--- src/rtl/paddle_ctrl.sv ---
// Right-paddle controller: debounced manual buttons with acceleration, or ball tracking
// in auto mode. All motion and hit reporting are paced by a free-running frame tick.
module paddle_ctrl #(
  parameter int SCREEN_H   = 480,
  parameter int PAD_HALF   = 20,
  parameter int PAD_X      = 540,
  parameter int STEP_MIN   = 2,
  parameter int STEP_MAX   = 8,
  parameter int TICK_BITS  = 18,
  parameter int DEB_CYCLES = 1000
) (
  input  logic       clk,
  input  logic       reset,
  input  logic       btn_up,
  input  logic       btn_down,
  input  logic       auto_mode,
  input  logic [9:0] ball_x_pos,
  input  logic [9:0] ball_y_pos,
  output logic [9:0] right_paddle_pos,
  output logic       frame_tick,
  output logic       hit
);
  typedef enum logic [1:0] {IDLE, UP, DOWN, TRACK} state_t;

  localparam int NUM_BTN = 2;
  localparam int DCW     = (DEB_CYCLES > 1) ? $clog2(DEB_CYCLES) : 1;
  localparam int SPW     = $clog2(STEP_MAX + 1);
  localparam logic signed [11:0] POS_LO = 12'(PAD_HALF);
  localparam logic signed [11:0] POS_HI = 12'(SCREEN_H - 1 - PAD_HALF);
  localparam logic signed [11:0] SMAX   = 12'(STEP_MAX);
  localparam logic signed [11:0] HALF   = 12'(PAD_HALF);

  state_t                       state, state_nxt;
  logic [TICK_BITS-1:0]         tick_cnt;
  logic                         tick;
  logic [NUM_BTN-1:0]           raw_btn, deb_btn;
  logic [NUM_BTN-1:0][1:0]      sync;
  logic [NUM_BTN-1:0][DCW-1:0]  deb_cnt;
  logic [9:0]                   pos, pos_nxt;
  logic [SPW-1:0]               speed, speed_nxt, step;
  logic signed [11:0]           pos_s, ball_s, diff, mag, step_s, delta, new_pos;
  logic                         hit_nxt;

  assign tick             = &tick_cnt;
  assign raw_btn          = {btn_down, btn_up};
  assign right_paddle_pos = pos;

  // Per-button 2-flop synchroniser then a stability counter; a change is accepted
  // only after DEB_CYCLES consecutive samples disagree with the debounced level.
  always_ff @(posedge clk or posedge reset) begin
    if (reset) begin
      sync    <= '0;
      deb_cnt <= '0;
      deb_btn <= '0;
    end else begin
      for (int i = 0; i < NUM_BTN; i++) begin
        sync[i] <= {sync[i][0], raw_btn[i]};
        if (sync[i][1] == deb_btn[i]) begin
          deb_cnt[i] <= '0;
        end else if (deb_cnt[i] == DCW'(DEB_CYCLES - 1)) begin
          deb_btn[i] <= ~deb_btn[i];
          deb_cnt[i] <= '0;
        end else begin
          deb_cnt[i] <= deb_cnt[i] + DCW'(1);
        end
      end
    end
  end

  always_ff @(posedge clk or posedge reset) begin
    if (reset)     state <= IDLE;
    else if (tick) state <= state_nxt;
  end

  always_comb begin
    state_nxt = IDLE;
    if (auto_mode)             state_nxt = TRACK;
    else if (deb_btn == 2'b01) state_nxt = UP;
    else if (deb_btn == 2'b10) state_nxt = DOWN;
  end

  // The move on a tick uses the state decided on that tick; entering a state starts at STEP_MIN.
  always_comb begin
    pos_s     = {2'b00, pos};
    ball_s    = {2'b00, ball_y_pos};
    diff      = ball_s - pos_s;
    mag       = diff[11] ? -diff : diff;
    step      = (state_nxt == state) ? speed : SPW'(STEP_MIN);
    step_s    = 12'(step);
    speed_nxt = SPW'(STEP_MIN);
    delta     = '0;
    case (state_nxt)
      UP: begin
        delta     = -step_s;
        speed_nxt = (step >= SPW'(STEP_MAX)) ? SPW'(STEP_MAX) : step + SPW'(1);
      end
      DOWN: begin
        delta     = step_s;
        speed_nxt = (step >= SPW'(STEP_MAX)) ? SPW'(STEP_MAX) : step + SPW'(1);
      end
      TRACK:   delta = (mag > SMAX) ? (diff[11] ? -SMAX : SMAX) : diff;
      default: delta = '0;
    endcase
    new_pos = pos_s + delta;
    if (new_pos < POS_LO)      new_pos = POS_LO;
    else if (new_pos > POS_HI) new_pos = POS_HI;
    pos_nxt = 10'(new_pos);
    hit_nxt = (ball_x_pos >= 10'(PAD_X)) && (mag <= HALF);
  end

  always_ff @(posedge clk or posedge reset) begin
    if (reset) begin
      tick_cnt   <= '0;
      pos        <= 10'(SCREEN_H / 2);
      speed      <= SPW'(STEP_MIN);
      frame_tick <= 1'b0;
      hit        <= 1'b0;
    end else begin
      tick_cnt   <= tick_cnt + TICK_BITS'(1);
      frame_tick <= tick;
      hit        <= tick & hit_nxt;
      if (tick) begin
        pos   <= pos_nxt;
        speed <= speed_nxt;
      end
    end
  end
endmodule

--- config.mk ---
export PLATFORM = asap7
export DESIGN_NAME = paddle_ctrl
export DESIGN_NICKNAME = d
export VERILOG_FILES = /design/src/rtl/paddle_ctrl.sv
export SDC_FILE = /design/constraint.sdc
export NUM_CORES = 1
export LEC_CHECK = 0
export ABC_AREA = 1
export BUFFER_PORTS_ARGS = -buffer_cell BUFx2_ASAP7_75t_R
export CORE_ASPECT_RATIO = 1.25
export CORE_UTILIZATION = 55
export CORNER = BC
export CTS_BUF_LIST = BUFx2_ASAP7_75t_R
export CTS_CLUSTER_SIZE = 30
export DETAILED_ROUTE_END_ITERATION = 10
export GPL_ROUTABILITY_DRIVEN = 1
export PLACE_DENSITY = 0.77
export RECOVER_POWER = 50
export SLEW_MARGIN = 40
export SYNTH_ARGS = -nofsm -noshare
export SYNTH_HDL_FRONTEND = slang
export SYNTH_SLANG_ARGS = --single-unit
--- constraint.sdc ---
# times in ps, capacitances in fF
create_clock -name clk -period 610 [get_ports clk]
set_input_delay 183 -clock clk [delete_from_list [all_inputs] [get_ports clk]]
set_output_delay 183 -clock clk [all_outputs]
set_load 0.5 [all_outputs]
==> reports/metrics.yaml, run 1 <==
outcome: "finished, final reports clean"
powerDensity_mw_per_mm2: 3142
cp.required_ps: 641
maxCapViolations: 0
drt_iter0_markers: 50
layout-drive-gt1-share_pct: 26.74
reg2reg_slack_ps: 100
placed_cell_area_sq_um: 85.50
postCtsHoldBufs: 0
slew_headroom_pct: 66.68
fp-row-count: 48
core_area_sq_um: 135.8
grt.overflow.total: 0
route.detailed.drc: 0
startpoint_type: "input pin"
critical_path_peak_fanout: 6
avgSynthCellArea_sq_um: 0.1221
crit_start: "ball_y_pos[0]"
reg2reg_from: "right_paddle_pos[1]$_DFFE_PP0P_"
clk_pin_slew_ps: 27
io_buffers: 33
ys_seq_area_share_pct: 30.35
wl_per_cell_microns: 1.504
area_growth_pct: 13.80
gp_congestion: 0.5743
vdd_drop_max_mv: 1.167
leakagePower_nw: 50.94
hold_viol_final: 0
ys.warnings.count: 1
routed_via_density: 6.108
start_util_pct: 56.12
wl_m3_microns: 720
worstSetupPathType: "input pin to flip-flop"
slew_violations: 0
m4_length_microns: 69
timing.rr.end: "right_paddle_pos[0]$_DFFE_PP0P_"
die_y_microns: 15.16
grt_usage_pct: 8.669
critical_path.endpoint: "right_paddle_pos[7]$_DFFE_PP1P_"
postLayoutCellArea_sq_um: 86.71
critPathCaptureType: "flip-flop"
tightest_slew_ps: 106.6
cts_max_level: 3
dieArea_sq_um: 189.9
setup_viol_count_final: 0
ys_ff_latch: 61
cts_tree: "built"
clock_skew_ps: 4.235
grt_max_degree: 25
ant_nets: 0
vias: 5155
synth_area_sq_um: 76.20
period_minus_slack_ps: 568.0
layout.nets: 770
boundaryPins: 37
finalNonFillerCells: 844
hpwl_microns: 1069
grt_pass1_vias: 5136
clock_latency_ps: 47
clock-root-buffer: "BUFx2"
rsz0062_at_grt: "no"
routed_wl_microns: 1269
dr.pass1.iters: 4
dp.cells: 828
fin_crit_sh_pct: 93.11
rr_worst_depth: 25
postCtsSetupBuffers: 0
cts.sinks: 61
fillers: 710
hold_class: "flip-flop to flip-flop"
arrival_ps: 599
die_x_microns: 12.53
clockBufferDepth: 2
cts_buffers: 9
antennaDiodeCount: 0
cts_resized: 0
synthDistinctLibCells: 40
m2_length_microns: 436
grt_pass1_wl_microns: 2176
p_total_mw: 0.2725
synth_cells: 624
fmax_mhz: 1761
## Yosys cell counts (all sizes together)
master / instances / share of area [%]
AND5: 2 / 0.31
OR5: 3 / 0.46
OA211: 1 / 0.15
BUF: 16 / 2.4
FA: 2 / 0.54
TIEHI: 1 / 0.057
AOI22: 3 / 0.57
OAI21: 47 / 7.2
AND4: 1 / 0.13
NAND2: 61 / 7.5
DFFASRHQN: 61 / 30
AND2: 36 / 4.2
OAI22: 1 / 0.19
AO22: 1 / 0.19
NAND3: 12 / 2.5
NOR2: 68 / 8.0
AND3: 32 / 3.7
TIELO: 1 / 0.057
NOR3: 2 / 0.59
OR2: 2 / 0.23
OR4: 3 / 0.40
OA21: 12 / 1.6
XOR2: 40 / 8.5
INV: 129 / 7.6
XNOR2: 10 / 2.1
AOI21: 38 / 5.8
MAJ: 1 / 0.17
AO21: 38 / 4.4
## cell type report
cell class | instances | area, sq um | area share [%]
clock inverters | 7 | 0.8165 | 0.9417
well taps | 96 | 2.799 | 3.229
multi-input cells | 416 | 45.40 | 52.36
repair buffers | 64 | 5.395 | 6.222
tie cells | 62 | 2.712 | 3.128
flip-flops and latches | 61 | 23.12 | 26.67
clock buffers | 9 | 0.6561 | 0.7567
inverters | 129 | 5.803 | 6.692
## kinds of logic (layout without fill, tap and decap cells)
group | Yosys count | after routing | synth area share, %
AOI/OAI and AO/OA | 141 | 141 | 20.09
DFF | 61 | 61 | 30.35
buffers and inverters | 145 | 209 | 10.03
xor gates and xnor gates | 50 | 50 | 10.60
adders and majority gates | 3 | 3 | 0.7080
and+or+nand+nor | 222 | 222 | 28.11
other | 2 | 62 | 0.1148
## critical path: stages
cell and delay, ps:
BUFx2 14, NOR2x2 10, FAx1 30, NAND2x1 12, AOI21x1 17, XOR2x2 30, NOR2x1 17, AOI21x1 13
OAI21x1 15, NAND2x2 15, NOR3x2 15, NAND2x2 16, NOR2x1 12, OAI21x1 14, FAx1 23, OAI21x1 11
AOI21x1 16, AOI21x1 18, BUFx6f 16, OAI21x1 8, NOR2x1 12, NOR2x1 14, AOI21x1 32, INVx4 14
OAI21x1 12
## sequential cells by signal, indices dropped and copies added (netlist names)
| signal | cells |
|---|---|
| speed | 4 |
| right_paddle_pos | 9 |
| sync | 4 |
| state | 2 |
| deb_btn | 2 |
| deb_cnt | 20 |
| hit | 1 |
| tick_cnt | 18 |
| frame_tick | 1 |
## power by group
part	internal, mW	switching, mW	total (mW)
logic	0.0344	0.0498	0.0843
clock network	0.0275	0.0633	0.0908
registers	0.0963	0.00110	0.0974
## per-stage QoR
step / setup slack, ps / TNS, ps / hold slack (ps) / util, %
floorplan: 1.615 / 0 / 30.83 / -
detailed placement: -3.196 / -14.72 / 31.09 / 62.97
CTS: 43.10 / 0 / 28.47 / 64.06
global placement: 2.353 / 0 / 31.21 / 62.50
global route: 23.79 / 0 / 29.76 / 63.86
finish: 42.03 / 0 / 28.52 / 63.86
## worst min path at each step
stage                                 start                 to  slack [ps]  depth (start not counted)
after floorplan           sync[0]$_DFF_PP0_  sync[1]$_DFF_PP0_          31                          1
after global placement    sync[0]$_DFF_PP0_  sync[1]$_DFF_PP0_          31                          1
after detailed placement  sync[0]$_DFF_PP0_  sync[1]$_DFF_PP0_          31                          1
after CTS                 sync[0]$_DFF_PP0_  sync[1]$_DFF_PP0_          28                          1
after global routing      sync[0]$_DFF_PP0_  sync[1]$_DFF_PP0_          30                          1
final                     sync[0]$_DFF_PP0_  sync[1]$_DFF_PP0_          29                          1
## layer usage
metal	vias to the layer above	global-route usage, %	share of wire [%]
M1	2111	-	-
M2	2847	17.37	34
M3	161	20.02	57
M4	36	1.572	5.4
M5	0	2.695	3.4
M6	0	0	0
M7	-	0	0
## layout by cell type (no fill, tap or decap), drive strengths merged, types with 10 or more instances in the layout
cell / n
INV: 135
BUF: 73
NOR2: 68
DFFASRHQN: 61
TIEHI: 61
NAND2: 61
OAI21: 47
XOR2: 40
AO21: 38
AOI21: 38
AND2: 36
AND3: 32
NAND3: 12
OA21: 12
XNOR2: 10
Note: power is estimated with default switching activity, not from simulation.
==> inputs of run 2 (changes only) <==
Settings changed: MAX_ROUTING_LAYER set to M5.
Clock period 610 ps to 490 ps, I/O delays scaled along.
==> reports/metrics.yaml, run 2 (same netlist as run 1, synthesis figures left out) <==
grt_max_degree: 36  # +44%
boundaryPins: 37  # unchanged
postLayoutCellArea_sq_um: 94.00  # +8.4%
drt_iter0_markers: 104  # +110%
layout_setup_ws_ps: -34.68  # -76.71 ps
hold_class: "flip-flop to flip-flop"
layout_common_cells: "INVx1, BUFx3, NOR2x1"
cts_max_level: 3  # unchanged
antennaDiodeCount: 0  # unchanged
fmax_mhz: 1906
io_buffers: 33  # unchanged
tightest_slew_ps: 183.8  # +77.20 ps
slowest_stage: "XOR2x2"
clock_skew_ps: 3.970  # -0.2649 ps
worstHoldStart: "sync[2]$_DFF_PP0_"
area_growth_pct: 23.36
gp_congestion: 0.6617  # +15%
cp.required_ps: 521  # -120 ps
grt.overflow.total: 0  # unchanged
ant_nets: 0  # unchanged
slew_headroom_pct: 42.56  # -24 points
wl_per_cell_microns: 1.505  # +0.12%
layout-drive-gt1-share_pct: 34.10  # +7.4 points
crit_start: "ball_y_pos[0]"
grt_usage_pct: 12.47  # +3.8 points
hold_viol_final: 0  # unchanged
routed_via_density: 5.962  # -2.4%
dr.pass1.iters: 6  # +2
rsz0062_at_grt: "yes"
top_register: "deb_cnt"
cts.sinks: 61  # unchanged
vdd_drop_max_mv: 1.520  # +30%
final_core_util_pct: 69.23  # +5.4 points
max_stage_delay_ps: 28  # -3 ps
violations: "negative setup slack"
clk_pin_slew_ps: 25  # -2 ps
fillers: 723  # +1.8%
die_x_microns: 12.53  # unchanged
startpoint_type: "input pin"
setup_viol_count_final: 9  # +9
clock_latency_ps: 46  # about the same
final_common_cell: "INVx1"
period_minus_slack_ps: 524.7
postCtsHoldBufs: 0  # unchanged
crit_top_cell: "OAI21x1"
slew_violations: 0  # unchanged
dieArea_sq_um: 189.9  # unchanged
grt_pass1_vias: 5635  # +9.7%
fin_crit_sh_pct: 107.1
setup_tns_ps: -276.5  # -276.5 ps
largest_register_ff_count: 20  # unchanged
route.detailed.drc: 0  # unchanged
routed_wl_microns: 1394  # +9.9%
fp-row-count: 48  # unchanged
post-place-ws_ps: -91.05  # -87.85 ps
grt_pass1_wl_microns: 2390  # +9.8%
outcome: "finished, violations left"
powerDensity_mw_per_mm2: 3789  # +21%
worstSetupPathType: "input pin to flip-flop"
reg2reg_from: "right_paddle_pos[2]$_DFFE_PP0P_"
critPathCaptureType: "flip-flop"
critical_path_peak_fanout: 4  # -2
leakagePower_nw: 58.61  # +15%
cts_tree: "built"
arrival_ps: 555  # -44 ps
start_util_pct: 56.12  # unchanged
clock-root-buffer: "BUFx2"
die_y_microns: 15.16  # unchanged
cts_buffers: 9  # unchanged
maxCapViolations: 0  # unchanged
core_area_sq_um: 135.8  # unchanged
layout.nets: 852  # +11%
clockBufferDepth: 2  # unchanged
placed_cell_area_sq_um: 91.36  # +6.9%
vias: 5521  # +7.1%
hpwl_microns: 1162  # +8.7%
-- run 2: cell count changes in the layout (fill, tap and decap cells not counted), sizes merged --
cell | previous run | this run
BUF | 73 | 155
-- run 2: path summary, 6_finish.rpt --
path | cells past startpoint | to | slack (ps)
min reg2reg | 1 | sync[3]$_DFF_PP0_ | 30
min | 1 | sync[3]$_DFF_PP0_ | 30
max | 28 | right_paddle_pos[0]$_DFFE_PP0P_ | -35
min in group asynchronous | 2 | deb_cnt[7]$_DFF_PP0_ | 144
max reg2reg | 26 | right_paddle_pos[0]$_DFFE_PP0P_ | 17
max in group asynchronous | 3 | tick_cnt[15]$_DFF_PP0_ | 237
-- run 2: per-layer routing --
| layer | GRT usage [%] | up-vias | wire length (microns) |
|---|---|---|---|
| M7 | - | - | 0 |
| M6 | - | 0 | 0 |
| M5 | 2.759 | 0 | 40 |
| M4 | 1.679 | 37 | 89 |
| M3 | 22.94 | 191 | 813 |
| M2 | 18.41 | 3020 | 450 |
| M1 | - | 2273 | - |
-- run 2: through the flow --
| step | hold WS (ps) | instances | total power [mW] |
|---|---|---|---|
| 2_1_floorplan | 30.83 | 684 | 0.2113 |
| 3_3_place_gp | 30.93 | 900 | 0.2421 |
| 3_5_place_dp | 32.15 | 900 | 0.2437 |
| 4_1_cts | 30.30 | 925 | 0.3571 |
| 5_1_grt | 31.59 | 926 | 0.3700 |
| 6_report | 30.33 | 926 | 0.3561 |
-- run 2: area by class of cell --
type | count | area, sq um | share of cell area [%]
tie cells | 62 | 2.712 | 2.885
clock inverters | 7 | 0.8165 | 0.8686
well taps | 96 | 2.799 | 2.978
flip-flops and latches | 61 | 23.12 | 24.60
multi-input cells | 416 | 45.46 | 48.36
repair buffers | 146 | 12.60 | 13.40
clock buffers | 9 | 0.6561 | 0.6980
inverters | 129 | 5.832 | 6.204
-- run 2: power by group --
group | leakage [nW] | switching [mW] | internal, mW
logic | 51.2 | 0.0665 | 0.0558
registers | 6.58 | 0.00144 | 0.120
clock network | 0.833 | 0.0785 | 0.0339
-- run 2: critical path, delay by kind of cell --
family / cells / cell delay, ps
adder cells (fa/ha/maj): 1 / 17
AO/OA/AOI/OAI: 10 / 147
XOR/XNOR: 2 / 47
AND/OR/NAND/NOR: 9 / 101
buffers and inverters: 6 / 89
-- run 2: what timing repair did --
action,4_1_cts,5_1_grt
resized for setup,8,0
pin swaps,24,5
setup buffers,9,1
endpoints found under the hold margin,0,0
endpoints found under the setup margin,9,9
